File: src/rtl/result_writeback_nn.sv
// result_writeback_nn
//
// Purpose:
//   Sits behind the 2x2 MAC array / top sequencer of the NxN matrix-vector
//   path. Each time a row tile completes, the four accumulator outputs are
//   captured. They are reduced pairwise into two row sums, and each sum is
//   requantized to W bits (arithmetic shift, optional ReLU, saturation).
//   The results are stored in an N-entry buffer. After the sequencer's done
//   pulse the buffer is streamed out over a valid/ready interface.
//
// Ports:
//   clk            clock, rising edge
//   rst            asynchronous reset, active low
//   start          one-cycle pulse, arms collection and clears the buffer
//   acc_in_0..3    signed MAC accumulator outputs (ACC_W bits each)
//   valid_in       per-MAC valid; all four must be set for a capture
//   row_tile       tile index of the current results (entries 2t, 2t+1)
//   done_in        sequencer done pulse, starts the drain
//   out_valid      stream data valid
//   out_ready      stream consumer ready
//   out_data       requantized result (signed, W bits)
//   out_index      row index of out_data
//   out_last       high together with entry N-1
//   busy           block is collecting or draining
//   wb_done        one-cycle pulse after the last beat is accepted
//   err_partial    sticky: valid_in was seen neither 0 nor all ones
//   err_missing    sticky: done_in arrived before every tile was captured
module result_writeback_nn #(
    parameter int W     = 8,
    parameter int ACC_W = 16,
    parameter int N     = 4,
    parameter int SHIFT = 0,
    parameter int RELU  = 0
) (
    input  logic                          clk,
    input  logic                          rst,
    input  logic                          start,
    input  logic signed [ACC_W-1:0]       acc_in_0,
    input  logic signed [ACC_W-1:0]       acc_in_1,
    input  logic signed [ACC_W-1:0]       acc_in_2,
    input  logic signed [ACC_W-1:0]       acc_in_3,
    input  logic [3:0]                    valid_in,
    input  logic [$clog2(N/2)-1:0]        row_tile,
    input  logic                          done_in,
    output logic                          out_valid,
    input  logic                          out_ready,
    output logic signed [W-1:0]           out_data,
    output logic [$clog2(N)-1:0]          out_index,
    output logic                          out_last,
    output logic                          busy,
    output logic                          wb_done,
    output logic                          err_partial,
    output logic                          err_missing
);

    localparam int TW   = $clog2(N/2);
    localparam int IW   = $clog2(N);
    localparam int MAXI = 2**(W-1) - 1;
    localparam int MINI = -(2**(W-1));
    localparam logic signed [ACC_W:0] MAX_V = MAXI[ACC_W:0];
    localparam logic signed [ACC_W:0] MIN_V = MINI[ACC_W:0];
    localparam logic [IW-1:0]         LAST_IDX = IW'(N-1);

    typedef enum logic [1:0] {
        IDLE    = 2'd0,
        COLLECT = 2'd1,
        DRAIN   = 2'd2
    } state_t;

    state_t                 state_q, state_d;
    logic signed [W-1:0]    entry_q [N];
    logic signed [W-1:0]    entry_d [N];
    logic [N/2-1:0]         tileSeen_q, tileSeen_d;
    logic [IW-1:0]          idx_q, idx_d, idxNext;
    logic                   outValid_q, outValid_d;
    logic signed [W-1:0]    outData_q, outData_d;
    logic                   outLast_q, outLast_d;
    logic                   wbDone_q, wbDone_d;
    logic                   errPartial_q, errPartial_d;
    logic                   errMissing_q, errMissing_d;

    logic signed [ACC_W:0]  sumA, sumB;
    logic signed [W-1:0]    qA, qB;

    // Shift, optional ReLU, then clamp into the signed W-bit range.
    function automatic logic signed [W-1:0] requant(input logic signed [ACC_W:0] s);
        logic signed [ACC_W:0] sh;
        sh = s >>> SHIFT;
        if ((RELU != 0) && sh[ACC_W]) begin
            sh = '0;
        end
        if (sh > MAX_V) begin
            return MAX_V[W-1:0];
        end else if (sh < MIN_V) begin
            return MIN_V[W-1:0];
        end
        return sh[W-1:0];
    endfunction

    // Sums are one bit wider than the accumulators so they never wrap.
    assign sumA = {acc_in_0[ACC_W-1], acc_in_0} + {acc_in_1[ACC_W-1], acc_in_1};
    assign sumB = {acc_in_2[ACC_W-1], acc_in_2} + {acc_in_3[ACC_W-1], acc_in_3};
    assign qA   = requant(sumA);
    assign qB   = requant(sumB);

    assign idxNext = idx_q + 1'b1;

    // Next-state logic. The buffer next-state is computed before the drain
    // decision, so a capture arriving with done_in is visible to both the
    // tile_seen check and the first beat.
    always_comb begin
        state_d      = state_q;
        entry_d      = entry_q;
        tileSeen_d   = tileSeen_q;
        idx_d        = idx_q;
        outValid_d   = outValid_q;
        outData_d    = outData_q;
        outLast_d    = outLast_q;
        wbDone_d     = 1'b0;
        errPartial_d = errPartial_q;
        errMissing_d = errMissing_q;

        case (state_q)
            IDLE: begin
                if (start) begin
                    for (int i = 0; i < N; i++) begin
                        entry_d[i] = '0;
                    end
                    tileSeen_d   = '0;
                    errPartial_d = 1'b0;
                    errMissing_d = 1'b0;
                    state_d      = COLLECT;
                end
            end
            COLLECT: begin
                if (start) begin
                    for (int i = 0; i < N; i++) begin
                        entry_d[i] = '0;
                    end
                    tileSeen_d   = '0;
                    errPartial_d = 1'b0;
                    errMissing_d = 1'b0;
                end else begin
                    if (valid_in == 4'b1111) begin
                        for (int t = 0; t < N/2; t++) begin
                            if (row_tile == TW'(t)) begin
                                entry_d[2*t]   = qA;
                                entry_d[2*t+1] = qB;
                                tileSeen_d[t]  = 1'b1;
                            end
                        end
                    end else if (valid_in != 4'b0000) begin
                        errPartial_d = 1'b1;
                    end
                    if (done_in) begin
                        if (!(&tileSeen_d)) begin
                            errMissing_d = 1'b1;
                        end
                        state_d    = DRAIN;
                        idx_d      = '0;
                        outValid_d = 1'b1;
                        outData_d  = entry_d[0];
                        outLast_d  = 1'b0;
                    end
                end
            end
            DRAIN: begin
                if (outValid_q && out_ready) begin
                    if (idx_q == LAST_IDX) begin
                        outValid_d = 1'b0;
                        outLast_d  = 1'b0;
                        wbDone_d   = 1'b1;
                        state_d    = IDLE;
                    end else begin
                        idx_d     = idxNext;
                        outData_d = entry_q[idxNext];
                        outLast_d = (idxNext == LAST_IDX);
                    end
                end
            end
            default: begin
                state_d = IDLE;
            end
        endcase
    end

    // State and datapath registers, all cleared by the asynchronous reset.
    always_ff @(posedge clk or negedge rst) begin
        if (!rst) begin
            state_q      <= IDLE;
            for (int i = 0; i < N; i++) begin
                entry_q[i] <= '0;
            end
            tileSeen_q   <= '0;
            idx_q        <= '0;
            outValid_q   <= 1'b0;
            outData_q    <= '0;
            outLast_q    <= 1'b0;
            wbDone_q     <= 1'b0;
            errPartial_q <= 1'b0;
            errMissing_q <= 1'b0;
        end else begin
            state_q      <= state_d;
            entry_q      <= entry_d;
            tileSeen_q   <= tileSeen_d;
            idx_q        <= idx_d;
            outValid_q   <= outValid_d;
            outData_q    <= outData_d;
            outLast_q    <= outLast_d;
            wbDone_q     <= wbDone_d;
            errPartial_q <= errPartial_d;
            errMissing_q <= errMissing_d;
        end
    end

    assign out_valid   = outValid_q;
    assign out_data    = outData_q;
    assign out_index   = idx_q;
    assign out_last    = outLast_q;
    assign busy        = (state_q != IDLE);
    assign wb_done     = wbDone_q;
    assign err_partial = errPartial_q;
    assign err_missing = errMissing_q;

endmodule

File: config.mk
export PLATFORM = ihp-sg13g2
export DESIGN_NAME = result_writeback_nn
export DESIGN_NICKNAME = d
export VERILOG_FILES = /design/src/rtl/result_writeback_nn.sv
export SDC_FILE = /design/constraint.sdc
export NUM_CORES = 1
export LEC_CHECK = 0
export BUFFER_PORTS_ARGS = -buffer_cell sg13g2_buf_2
export CORE_ASPECT_RATIO = 0.9
export CORE_UTILIZATION = 40
export DETAILED_ROUTE_END_ITERATION = 8
export PLACE_DENSITY = 0.6
export SKIP_LAST_GASP = 1
export SYNTH_ARGS = -nofsm -noshare
export SYNTH_HDL_FRONTEND = slang
export SYNTH_SLANG_ARGS = --single-unit
File: constraint.sdc
create_clock -name clk -period 3.5 [get_ports clk]
set_input_delay 0.35 -clock clk [delete_from_list [all_inputs] [get_ports clk]]
set_output_delay 0.35 -clock clk [all_outputs]
set_load 0.005 [all_outputs]
==> Word level (Yosys, flattened, before mapping) <==
Index checks and enable logic that the tools add are counted.
{ "word_totals": {"reg_bits": 51, "inputBits": 74, "output_inout_bits": 16, "wordCells": 121} }
{ "op_classes": {"n_addsub": 3, "magnitude_cmp": 5, "n_eq_ne": 18, "muxes": 65, "n_bitwise": 1, "n_reduce_logical": 16} }
{ "op_table": {"columns": ["cell", "count"], "rows": [
  ["2-to-1 mux 32 bit", 3],
  ["2-to-1 mux 8 bit", 12],
  ["one-hot mux 32 bit (2 select lines)", 1],
  ["adder 16 x 16 -> 17 bit", 2],
  ["> comparator 17 x 8 -> 1 bit, second input constant", 2],
  ["< comparator 17 x 8 -> 1 bit, second input constant", 2],
  ["2-to-1 mux 16 bit", 2],
  ["2-to-1 mux 2 bit", 14],
  ["2-to-1 mux 1 bit", 24],
  ["inequality test 3 bit, second input constant", 7],
  ["AND reduction 4 bit", 5],
  ["binary-select mux 8 bit (select 2 bit)", 1],
  ["one-hot mux 8 bit (2 select lines)", 1],
  ["AND reduction 5 bit", 3],
  ["inequality test 2 bit, second input constant", 6],
  ["one-hot mux 1 bit (2 select lines)", 4],
  ["one-hot mux 2 bit (2 select lines)", 2],
  ["== test 2 bit, second input constant", 3],
  ["one-hot mux 2 bit (3 select lines)", 1],
  ["nonzero test 2 bit", 3],
  ["== test 4 bit, second input constant", 1],
  ["AND reduction 2 bit", 2],
  ["nonzero test 4 bit", 1],
  ["greater-or-equal comparator 3 bit, second input constant", 1],
  ["other kinds (5)", 5]
]} }

==> Depth between registers and ports, before layout <==
Gate-level depths: netlist of run 1.
{ "depth": {"word_depth": 10, "mapped_depth": 14} }

==> Worst setup path before layout of run 1 <==
Ideal clock, no wire load.
{ "synth_timing": {"path_type": "input -> register", "start": "in acc_in_0[7]", "end": "reg entry_q[8] in the netlist's numbering", "setup_time_ns": 0.138, "t_arrival_ns": 1.934, "t_required_ns": 3.362, "setup_slack_ns": 1.428, "path_stages": 13, "n_path_buf": 2, "cell_sequence": "buf_1 > and2_1 > a221oi_1 > nor2b_1 > and2_1 > a21oi_2 > a221oi_1 > nand2b_1 > xnor2_1 > or4_1 > buf_4 > a21o_1 > a221oi_1"} }
{ "synth_between": {"elab_chain_cells": 9, "word_cells_on_any_way": 11, "classes_between": "add/sub: 1; order compare: 2; mux: 8"} }
{ "synth_rtl": {"columns": ["element", "line", "source"], "rows": [
  ["from (decl)", "38", "input logic signed [ACC_W-1:0] acc_in_0,"],
  ["adder 16 x 16 -> 17 bit *", "101", "assign sumA = {acc_in_0[ACC_W-1], acc_in_0} + {acc_in_1[ACC_W-1], acc_in_1};"],
  ["< comparator 17 x 8 -> 1 bit", "94", "end else if (sh < MIN_V) begin"],
  ["2-to-1 mux 1 bit", "94", null],
  ["2-to-1 mux 1 bit", "92", "if (sh > MAX_V) begin"],
  ["2-to-1 mux 8 bit *", "97", "return sh[W-1:0];"],
  ["2-to-1 mux 16 bit *", "146", "if (row_tile == TW'(t)) begin"],
  ["2-to-1 mux 32 bit *", "144", "if (valid_in == 4'b1111) begin"],
  ["2-to-1 mux 32 bit *", "136", "if (start) begin"],
  ["one-hot mux 32 bit (2 select lines) *", "123", "case (state_q)"],
  ["to (signal assigned)", "204", "entry_q <= entry_d;"],
  ["to (decl)", "71", "logic signed [W-1:0] entry_q [N];"]
]} }
Mark *: on every way between the ends. The rest lies on a longest branch, timed or not. The select of a mux whose other input is x is not followed.
A chain may end at the register's enable or synchronous reset.

==> Final worst setup path of run 1 <==
{ "layout_timing": {"start": "in acc_in_2[4]", "end": "reg entry_q[4] in the netlist's numbering"} }
{ "layout_between": {"elab_chain_cells": 9, "word_cells_on_any_way": 11, "classes_between": "add/sub: 1; order compare: 2; mux: 8"} }
{ "layout_rtl": {"columns": ["element", "line", "source"], "rows": [
  ["from (decl)", "40", "input logic signed [ACC_W-1:0] acc_in_2,"],
  ["adder 16 x 16 -> 17 bit *", "102", "assign sumB = {acc_in_2[ACC_W-1], acc_in_2} + {acc_in_3[ACC_W-1], acc_in_3};"],
  ["< comparator 17 x 8 -> 1 bit", "94", null],
  ["2-to-1 mux 1 bit", "94", null],
  ["2-to-1 mux 1 bit", "92", null],
  ["2-to-1 mux 8 bit *", "97", null],
  ["2-to-1 mux 16 bit *", "146", null],
  ["2-to-1 mux 32 bit *", "144", null],
  ["2-to-1 mux 32 bit *", "136", null],
  ["one-hot mux 32 bit (2 select lines) *", "123", null]
]} }
Marks and branches as above.

==> reports/results.ini, run 1 <==
[synthesis]
synth_compound_area_share_pct=20.9
yosys.area.top_type=dfrbpq_1
ys_seq_area_share_pct=29.4
synth.distinct_cells=34
synth_flop_cell=dfrbpq_1
synthTopCellsByArea=dfrbpq_1 29%, o21ai_1 6.5%, nand2_1 6.1%
synth_warnings=1
synth_area_per_cell_sq_um=13.1
muxShareOfSynthArea_pct=5.29
synth_comb_area_leader=simple AND/OR/NAND/NOR gates
netlist_top_cells_count=72 x nand2_1, 64 x nor2_1, 61 x o21ai_1
synth_xor_area_share_pct=7.51
synth_top_area_share_pct=29.4
synthSimpleGateAreaFrac_pct=30.2
syn_inst=650
syn_nets=724
synth_seq_cells=51
yosysMostFrequentCell=nand2_1
syn-cell-area_sq_um=8500

[timing]
hold_viol_final=0
fin_crit_ns=2.60
max_freq_mhz=385
drv_fanout=0
fin_setup_tns_ns=0
tightest_slew_ns=0.456
max_slew_margin_pct=81.8
clock_skew_ns=0.00185
rsz0062_at_grt=no
final.period_utilization_pct=74.1
setup_viol=0
maxSlewViolCount=0

[placed_design]
portBuffers=89
gp_congestion=0.537
dp_hpwl_um=15400
place_area_sq_um=9130

[power_and_ir_drop]
ir_drop_mv=2.20
p_per_area_nw_per_um2=190
p_leak_uw=0.752

[critical_path]
worstPathMaxFanout=7
slowest_delay_ns=0.40
setup.worst_path.class=in2reg
cp_num_buf_inv=2
end_kind=register
crit_chain=buf_2 > o21ai_1 > a221oi_1 > inv_2 > nor4_1 > or4_1 > o21ai_1 > nand3_1 > nand4_1 > nor4_1 > o21ai_1 > o21ai_1
cp_top_family=compound AO/OA/AOI/OAI gates
cp-start-kind=primary input
critPathMostFrequentCell=o21ai_1
crit_required_ns=3.54
cpMaxStageDelayCell=a221oi_1
crit_arrival_ns=2.63

[floorplan]
die_height_um=173
dieArea_sq_um=32700
start_util_pct=40.8
taps=0
die_w_um=189
io_pins=90
placeableCoreArea_sq_um=20800
num_rows=36

[run_status]
outcome=completed

[route]
drt-initial-drc-count=258
wl_um=18600
via_count=4792
first_pass_iters=4
ant_nets=0
wire_per_inst_um=25.3
avgViaCountPerCell=6.52
drc=0

[finish]
nets=806
syn_to_final_growth_pct=10.2
diodes=0
drive_above_1_share_pct=14.1
finalInstanceArea_sq_um=9370

[cts]
htree_levels=3
cts_buffer_depth=2
cts.reportedPaths.clkPinSlew_ns=0.03
cts_resized=0
postCtsSetupBuffers=0
clock-sinks=51
cts_buffers=9
cts-root-buf=buf_8
cts_tree=built
clk_latency_ns=0.17
ctsHoldBuffers=0

[grt]
grt_pass1_wl_um=30000
antenna_found_initial=0
overflow=0
grt_pass1_vias=5004
grt_usage_pct=7.60
grt_start_max_net_pins=9

[min_path]
holdCritPathClass=reg2reg

[flow_run]
drv_cap=0

power by group:
group          internal [uW]  switching (uW)
logic                    247             269
registers                883            36.9
clock network            194             146
total                   1320             451
final timing paths:
| check | start | to | slack [ns] | depth (start not counted) |
|---|---|---|---|---|
| max | acc_in_2[4] | entry_q[4]$_DFFE_PN0P_ | 0.90 | 12 |
| min | err_missing$_DFFE_PN0P_ | err_missing$_DFFE_PN0P_ | 0.29 | 2 |
| max reg2reg | state_q[1]$_DFFE_PN0P_ | entry_q[4]$_DFFE_PN0P_ | 1.63 | 8 |
| min reg2reg | err_missing$_DFFE_PN0P_ | err_missing$_DFFE_PN0P_ | 0.29 | 2 |
| max in group asynchronous | rst | entry_q[31]$_DFFE_PN0P_ | 2.46 | 4 |
| min in group asynchronous | rst | entry_q[28]$_DFFE_PN0P_ | 0.39 | 1 |
worst min-delay path, cell delays in order, from the launching register on:
cell	delay [ns]
dfrbpq_1	0.18
a21oi_1	0.05
nor2_1	0.03
state kept, by name (all words and copies together) (netlist names):
register,flops
err_missing,1
err_partial,1
entry_q,32
out_valid,1
out_last,1
tileSeen_q,2
out_data,8
state_q,2
wb_done,1
out_index,2
cell families after synthesis:
logic type / after synthesis
multiplexers: 16
AO/OA/AOI/OAI: 168
XOR/XNOR: 44
flip-flops: 51
AND/OR/NAND/NOR: 290
buffers and inverters: 81
placed cells by master (no fill, tap or decap), drive strengths merged:
cell type,n
nor4,22
a221oi,26
buf,123
nor2b,10
mux2,8
inv,43
a21o,18
xnor2,27
mux4,8
and4,4
or3,6
or4,2
o21ai,61
xor2,17
a22oi,19
nor3,24
nand2,72
nand4,9
and3,7
and2,17
nand3b,5
nand2b,15
dfrbpq,51
a21oi,44
or2,18
nor2,64
nand3,15
per-stage QoR:
stage | cells | util [%] | hold slack (ns) | power [uW] | setup slack, ns
after floorplan | 650 | - | 0.262 | 1280 | 1.43
after detailed placement | 721 | 43.8 | 0.281 | 1440 | 0.758
final | 735 | 45.0 | 0.285 | 1780 | 0.905
after global placement | 721 | 43.8 | 0.274 | 1440 | 0.856
after global routing | 735 | 45.0 | 0.300 | 1870 | 0.634
after CTS | 735 | 45.0 | 0.290 | 1780 | 0.928
layout make-up:
type                    instances  area [sq um]
clock buffers                   9           212
clock inverters                 5          27.2
fillers                      1315         11500
inverters                      38           209
multi-input cells             518          5430
flip-flops and latches         51          2500
repair buffers                114           989
per-layer routing:
layer	share of wire (%)	wire length, um	global-route usage, %	up-vias
Metal1	-	-	-	2508
Metal2	49	9150	17.5	2209
Metal3	49	9170	13.3	75
Metal4	1.5	278	0	0
Metal5	0	0	0	-
(Power assumes the default switching activity.)
==> run 2, diff against run 1 <==
--- a/config.mk
+++ b/config.mk
@@ -5,11 +5,12 @@
 export SDC_FILE = /design/constraint.sdc
 export NUM_CORES = 1
 export LEC_CHECK = 0
+export ABC_AREA = 1
 export BUFFER_PORTS_ARGS = -buffer_cell sg13g2_buf_2
 export CORE_ASPECT_RATIO = 0.9
 export CORE_UTILIZATION = 40
 export DETAILED_ROUTE_END_ITERATION = 8
-export PLACE_DENSITY = 0.6
+export PLACE_DENSITY = 0.61
 export SKIP_LAST_GASP = 1
 export SYNTH_ARGS = -nofsm -noshare
 export SYNTH_HDL_FRONTEND = slang
==> constraint.sdc (replaced) <==
create_clock -name clk -period 2.44 [get_ports clk]
set_input_delay 0.244 -clock clk [delete_from_list [all_inputs] [get_ports clk]]
set_output_delay 0.244 -clock clk [all_outputs]
set_load 0.005 [all_outputs]
==> reports/results.ini, run 2 <==
[cts]
cts-root-buf=buf_8  ; unchanged
ctsHoldBuffers=0  ; unchanged
cts_buffers=9  ; unchanged
cts_buffer_depth=2  ; unchanged
htree_levels=3  ; unchanged
postCtsSetupBuffers=0  ; unchanged
cts_resized=0  ; unchanged
clock-sinks=51  ; unchanged
cts.reportedPaths.clkPinSlew_ns=0.03  ; about the same
clk_latency_ns=0.18  ; was 0.17 ns
cts_tree=built  ; unchanged

[placed_design]
gp_congestion=0.508  ; was 0.537
portBuffers=89  ; unchanged
place_ws_ns=0.0441  ; was 0.758 ns
place_inst=712  ; was 721
dp_hpwl_um=12000  ; was 15400 um

[critical_path]
end_kind=register  ; unchanged
crit_required_ns=2.50  ; was 3.54 ns
crit_chain=buf_2 > nand2_2 > o21ai_1 > nand2_2 > nand3_1 > nand3_1 > nand2_2 > nand3_1 > nand2_2 > nand3_1 > nand2_2 > nand3_1 > nand2_1 > xor2_1 > nand3_1 > nor2_1 > nand3_1 > nand2_2 > buf_1 > nand3_1 > nand2_2 > nand2_1 > nand2_1 > nand2_2  ; was buf_2 > o21ai_1 > a221oi_1 > inv_2 > nor4_1 > or4_1 > o21ai_1 > nand3_1 > nand4_1 > nor4_1 > o21ai_1 > o21ai_1
worstPathMaxFanout=5  ; was 7
cp_top_family=simple AND/OR/NAND/NOR gates  ; was compound AO/OA/AOI/OAI gates
slowest_delay_ns=0.14  ; was 0.40 ns
setup.worst_path.class=in2reg  ; unchanged
cp_num_buf_inv=2  ; unchanged
cp-start-kind=primary input  ; unchanged
cpMaxStageDelayCell=nand3_1  ; was a221oi_1
crit_arrival_ns=2.21  ; was 2.63 ns

[route]
drc=0  ; unchanged
ant_nets=0  ; unchanged
wl_um=14500  ; was 18600 um
first_pass_iters=4  ; unchanged
via_count=3951  ; was 4792
wire_per_inst_um=19.8  ; was 25.3 um
avgViaCountPerCell=5.40  ; was 6.52
drt-initial-drc-count=166  ; was 258

[floorplan]
io_pins=90  ; unchanged
start_util_pct=41.2  ; was 40.8%
die_height_um=163  ; was 173 um
dieArea_sq_um=28800  ; was 32700 sq um
placeableCoreArea_sq_um=17700  ; was 20800 sq um
die_w_um=177  ; was 189 um
num_rows=33  ; was 36
taps=0  ; unchanged

[finish]
largest_reg_flops=32  ; unchanged
largest_register=entry_q  ; unchanged
layout.cells.non_filler=731  ; was 735
num-fill-cells=1144  ; was 1315
drive_above_1_share_pct=21.8  ; was 14.1%
nets=802  ; was 806
syn_to_final_growth_pct=16.1  ; was 10.2%
diodes=0  ; unchanged
layout_common_cells=195 x nand2_1, 90 x buf_2, 66 x inv_1, 51 x dfrbpq_1, 47 x nand2_2  ; was 89 x buf_2, 72 x nand2_1, 64 x nor2_1, 61 x o21ai_1, 51 x dfrbpq_1
final_common_cell=nand2_1  ; was buf_2

[synthesis]
syn_inst=610  ; was 650
yosys.area.top_type=dfrbpq_1  ; unchanged
synth_flop_cell=dfrbpq_1  ; unchanged
synthTopCellsByArea=dfrbpq_1 34%, nand2_1 19%, nand2_2 7.0%  ; was dfrbpq_1 29%, o21ai_1 6.5%, nand2_1 6.1%
netlist_top_cells_count=195 x nand2_1, 61 x inv_1, 51 x dfrbpq_1  ; was 72 x nand2_1, 64 x nor2_1, 61 x o21ai_1
syn-cell-area_sq_um=7270  ; was 8500 sq um
ys_seq_area_share_pct=34.4  ; was 29.4%
yosysMostFrequentCell=nand2_1  ; unchanged
synth.distinct_cells=30  ; was 34
synth_area_per_cell_sq_um=11.9  ; was 13.1 sq um
synth_seq_cells=51  ; unchanged
syn_nets=684  ; was 724
synth_warnings=1  ; unchanged
synth_top_area_share_pct=34.4  ; was 29.4%

[timing]
hold_ws_ns=0.239  ; was 0.285 ns
tightest_slew_ns=0.365  ; was 0.456 ns
fin_setup_tns_ns=0  ; unchanged
rsz0062_at_grt=no  ; unchanged
drv_fanout=0  ; unchanged
max_freq_mhz=464
max_slew_margin_pct=85.4  ; was 81.8%
maxSlewViolCount=0  ; unchanged
setup_slack_ns=0.286  ; was 0.905 ns
clock_skew_ns=0.00233  ; was 0.00185 ns
fin_crit_ns=2.15
final.period_utilization_pct=88.3
setup_viol=0  ; unchanged
hold_viol_final=0  ; unchanged

[grt]
antenna_found_initial=0  ; unchanged
grt_start_max_net_pins=9  ; unchanged
grt_usage_pct=6.85  ; was 7.60%
grt_pass1_vias=4077  ; was 5004
overflow=0  ; unchanged
grt_pass1_wl_um=23200  ; was 30000 um

[power_and_ir_drop]
p_per_area_nw_per_um2=306  ; was 190 nW/um^2
p_leak_uw=0.600  ; was 0.752 uW
ir_drop_mv=3.39  ; was 2.20 mV

[run_status]
outcome=completed  ; unchanged

[min_path]
holdCritPathClass=in2reg  ; was reg2reg

[flow_run]
drv_cap=0  ; unchanged

-- run 2: cell count changes after synthesis, sizes merged, moves of 22 or more --
cell and change:
buf -34, nand2 +170, nand3 +29, inv +26, nor2 -22, nor3 -22
o21ai -29
-- run 2: metal layers --
metal	vias to the layer above	track usage [%]	wire length [um]
Metal2	1690	17.1	7810
Metal5	-	0	28
Metal4	2	0	370
Metal3	55	11.0	6260
Metal1	2204	-	-
-- run 2: worst reg2reg max path, stage delays in order (launching register included) --
cell and delay [ns]:
dfrbpq_1 0.18, inv_1 0.04, nor2_1 0.20, inv_1 0.12, a21oi_1 0.15, nor2_1 0.07, inv_1 0.09, nand2_1 0.10
inv_1 0.06, buf_1 0.17, a21oi_1 0.07, o21ai_1 0.07, o21ai_1 0.06
-- run 2: cell type report --
cell class | instances | area (sq um) | share of cell area, %
Sequential cell | 51 | 2500 | 29.6
Multi-Input combinational cell | 486 | 4330 | 51.3
Clock inverter | 5 | 27.2 | 0.323
Inverter | 64 | 357 | 4.24
Timing Repair Buffer | 116 | 1010 | 12.0
Clock buffer | 9 | 212 | 2.52
-- run 2: logic make-up (layout without fill, tap and decap cells) --
kind of cell | count (synthesis) | in the layout | share of synthesized area [%]
compound gates | 73 | 73 | 9.91
simple gates | 384 | 384 | 43.9
flops | 51 | 51 | 34.4
xor+xnor | 29 | 29 | 5.79
buf+inv | 73 | 194 | 6.04
-- run 2: path summary, 6_finish.rpt --
path,startpoint,to,slack (ns),depth (start not counted)
setup / recovery,acc_in_1[0],out_data[1]$_DFFE_PN0P_,0.29,24
hold / removal,row_tile,entry_q[23]$_DFFE_PN0P_,0.24,2
setup reg to reg,state_q[0]$_DFFE_PN0P_,out_data[7]$_DFFE_PN0P_,0.95,12
hold reg to reg,entry_q[25]$_DFFE_PN0P_,entry_q[25]$_DFFE_PN0P_,0.29,2
max in group asynchronous,rst,entry_q[16]$_DFFE_PN0P_,1.46,4
min in group asynchronous,rst,out_data[7]$_DFFE_PN0P_,0.30,1
-- run 2: per-stage QoR --
stage	power (uW)	util (%)	instance area, sq um
2_1_floorplan	1830	-	7270
3_3_place_gp	2100	46.2	8150
3_5_place_dp	2110	46.2	8150
4_1_cts	2600	47.5	8390
5_1_grt	2740	47.8	8440
6_report	2580	47.8	8440
-- run 2: power by group --
group / switching [uW] / internal [uW] / total (uW)
sequential: 45.4 / 1280 / 1330
clock: 208 / 278 / 486
combinational: 483 / 285 / 768
total: 736 / 1850 / 2580
==> run 3, diff against run 2 <==
--- a/config.mk
+++ b/config.mk
@@ -9,7 +9,9 @@
 export BUFFER_PORTS_ARGS = -buffer_cell sg13g2_buf_2
 export CORE_ASPECT_RATIO = 0.9
 export CORE_UTILIZATION = 40
+export CTS_BUF_LIST = sg13g2_buf_16
 export DETAILED_ROUTE_END_ITERATION = 8
+export HOLD_SLACK_MARGIN = 0.02
 export PLACE_DENSITY = 0.61
 export SKIP_LAST_GASP = 1
 export SYNTH_ARGS = -nofsm -noshare
==> reports/results.ini, run 3 (synthesis gave the netlist of run 2 again) <==
[critical_path]
end_kind=register  ; unchanged
rrSetupSlack_ns=0.96  ; was 0.95 ns
ff2ff_path_depth=11  ; was 12
cp-start-kind=primary input  ; unchanged
setup.worst_path.class=in2reg  ; unchanged
crit_arrival_ns=2.22  ; was 2.21 ns
worstPathMaxFanout=5  ; unchanged
crit_required_ns=2.48  ; was 2.50 ns
rr_endpoint=entry_q[6]$_DFFE_PN0P_  ; was out_data[7]$_DFFE_PN0P_
r2r_start=state_q[0]$_DFFE_PN0P_  ; unchanged

[timing]
rsz0062_at_grt=no  ; unchanged
hold_ws_ns=0.253  ; was 0.239 ns
drv_fanout=0  ; unchanged
max_slew_margin_pct=85.7  ; was 85.4%
maxSlewViolCount=0  ; unchanged
fin_crit_ns=2.17  ; was 2.15 ns
final.period_utilization_pct=89.1  ; was 88.3%
hold_viol_final=0  ; unchanged
max_freq_mhz=460  ; was 464 MHz
tightest_slew_ns=0.358  ; was 0.365 ns
fin_setup_tns_ns=0  ; unchanged
clock_skew_ns=0.00358  ; was 0.00233 ns
setup_viol=0  ; unchanged

[power_and_ir_drop]
switchingPower_uw=779  ; was 736 uW
clkPwrFrac_pct=27.4  ; was 18.8%
p_leak_uw=0.594  ; was 0.600 uW
power_frac_comb_pct=26.6  ; was 29.7%
ir_drop_mv=3.88  ; was 3.39 mV
p_seq_share_pct=46.0  ; was 51.4%
internal_power_uw=2110  ; was 1850 uW
p_per_area_nw_per_um2=335  ; was 306 nW/um^2
swShare_pct=27.0  ; was 28.5%

[route]
via_count=3947  ; was 3951
drt-initial-drc-count=152  ; was 166
avgViaCountPerCell=5.40  ; about the same
ant_nets=0  ; unchanged
drc=0  ; unchanged
first_pass_iters=4  ; unchanged
wire_per_inst_um=19.8  ; unchanged
wl_um=14500  ; unchanged

[cts]
clock-sinks=51  ; unchanged
htree_levels=3  ; unchanged
clk_latency_ns=0.16  ; was 0.18 ns
ctsHoldBuffers=0  ; unchanged
cts_tree=built  ; unchanged
cts.reportedPaths.clkPinSlew_ns=0.02  ; was 0.03 ns
postCtsSetupBuffers=0  ; unchanged
cts_buffers=9  ; unchanged
cts_resized=0  ; unchanged
cts-root-buf=buf_16  ; was buf_8
cts_buffer_depth=2  ; unchanged

[placed_design]
portBuffers=89  ; unchanged
place_area_sq_um=8150  ; unchanged
dp_hpwl_um=12000  ; unchanged
place_inst=712  ; unchanged
gp_congestion=0.508  ; unchanged

[finish]
largest_register=entry_q  ; unchanged
nets=802  ; unchanged
layout_common_cells=195 x nand2_1, 90 x buf_2, 66 x inv_1, 51 x dfrbpq_1, 47 x nand2_2  ; unchanged
syn_to_final_growth_pct=18.8  ; was 16.1%
drive_above_1_share_pct=21.8  ; unchanged
largest_reg_flops=32  ; unchanged
num-fill-cells=1125  ; was 1144
final_common_cell=nand2_1  ; unchanged
finalInstanceArea_sq_um=8630  ; was 8440 sq um
layout.cells.non_filler=731  ; unchanged
diodes=0  ; unchanged

[flow_run]
drv_cap=0  ; unchanged

[min_path]
worstHoldStart=row_tile  ; unchanged
hold_depth=2  ; unchanged
holdCritPathClass=in2reg  ; unchanged
min_to=entry_q[23]$_DFFE_PN0P_  ; unchanged

[floorplan]
placeableCoreArea_sq_um=17700  ; unchanged
taps=0  ; unchanged
dieArea_sq_um=28800  ; unchanged
num_rows=33  ; unchanged
io_pins=90  ; unchanged
die_w_um=177  ; unchanged
start_util_pct=41.2  ; unchanged
die_height_um=163  ; unchanged

[grt]
grt_pass1_vias=4071  ; was 4077
grt_usage_pct=6.78  ; was 6.85%
antenna_found_initial=0  ; unchanged
overflow=0  ; unchanged
grt_pass1_wl_um=23200  ; about the same
grt_start_max_net_pins=9  ; unchanged

[run_status]
outcome=completed  ; unchanged

[run 3: cell types whose count changed in the layout (fill, tap and decap cells not counted)]
cell	previous run	this run
buf_8	9	0
buf_16	0	9
[run 3: power groups by stage]
stage	clock network, uW	logic, uW	registers (uW)
global route	835	870	1340
detailed placement	0	769	1340
floorplan	0	501	1320
finish	792	770	1330
global placement	0	760	1340
CTS	806	774	1330
[run 3: cell type report]
cell class / count / area [sq um] / share of cell area [%]
multi-input combinational: 486 / 4330 / 50.2
inverter: 64 / 357 / 4.14
clock inverter: 5 / 27.2 / 0.315
clock buffer: 9 / 408 / 4.73
sequential: 51 / 2500 / 28.9
timing repair buffer: 116 / 1010 / 11.7
[run 3: worst max-delay path: stages]
cell	delay [ns]
buf_2	0.07
nand2_2	0.06
o21ai_1	0.13
nand2_2	0.07
nand3_1	0.06
nand3_1	0.11
nand2_2	0.05
nand3_1	0.14
nand2_2	0.06
nand3_1	0.10
nand2_2	0.05
nand3_1	0.09
nand2_1	0.06
xor2_1	0.12
nand3_1	0.10
nor2_1	0.08
nand3_1	0.13
nand2_2	0.08
buf_1	0.10
nand2_2	0.08
nand2_1	0.04
nand3_1	0.07
nand2_1	0.07
nand2_1	0.05
[run 3: metrics by stage]
stage	power, uW	worst slack (ns)	util (%)
final	2890	0.265	48.9
after global routing	3050	0.00111	48.9
after CTS	2910	0.210	48.6
after detailed placement	2110	0.0441	46.2
after global placement	2100	0.0782	46.2
after floorplan	1830	0.433	-
[run 3: worst max path at each step]
| stage | from | to | slack, ns | cells past startpoint |
|---|---|---|---|---|
| 6_report | acc_in_1[0] | out_data[0]$_DFFE_PN0P_ | 0.27 | 24 |
| 4_1_cts | acc_in_2[1] | entry_q[18]$_DFFE_PN0P_ | 0.21 | 26 |
| 3_3_place_gp | acc_in_2[1] | entry_q[17]$_DFFE_PN0P_ | 0.08 | 26 |
| 2_1_floorplan | acc_in_2[1] | entry_q[21]$_DFFE_PN0P_ | 0.43 | 25 |
| 3_5_place_dp | acc_in_2[1] | entry_q[18]$_DFFE_PN0P_ | 0.04 | 26 |
| 5_1_grt | acc_in_1[0] | out_data[0]$_DFFE_PN0P_ | 0.001 | 25 |
[run 3: routing by layer]
metal | up-vias | GRT usage [%] | wire, um
Metal4 | 0 | 0 | 169
Metal5 | - | 0 | 0
Metal2 | 1698 | 16.6 | 7950
Metal1 | 2205 | - | -
Metal3 | 44 | 11.1 | 6350
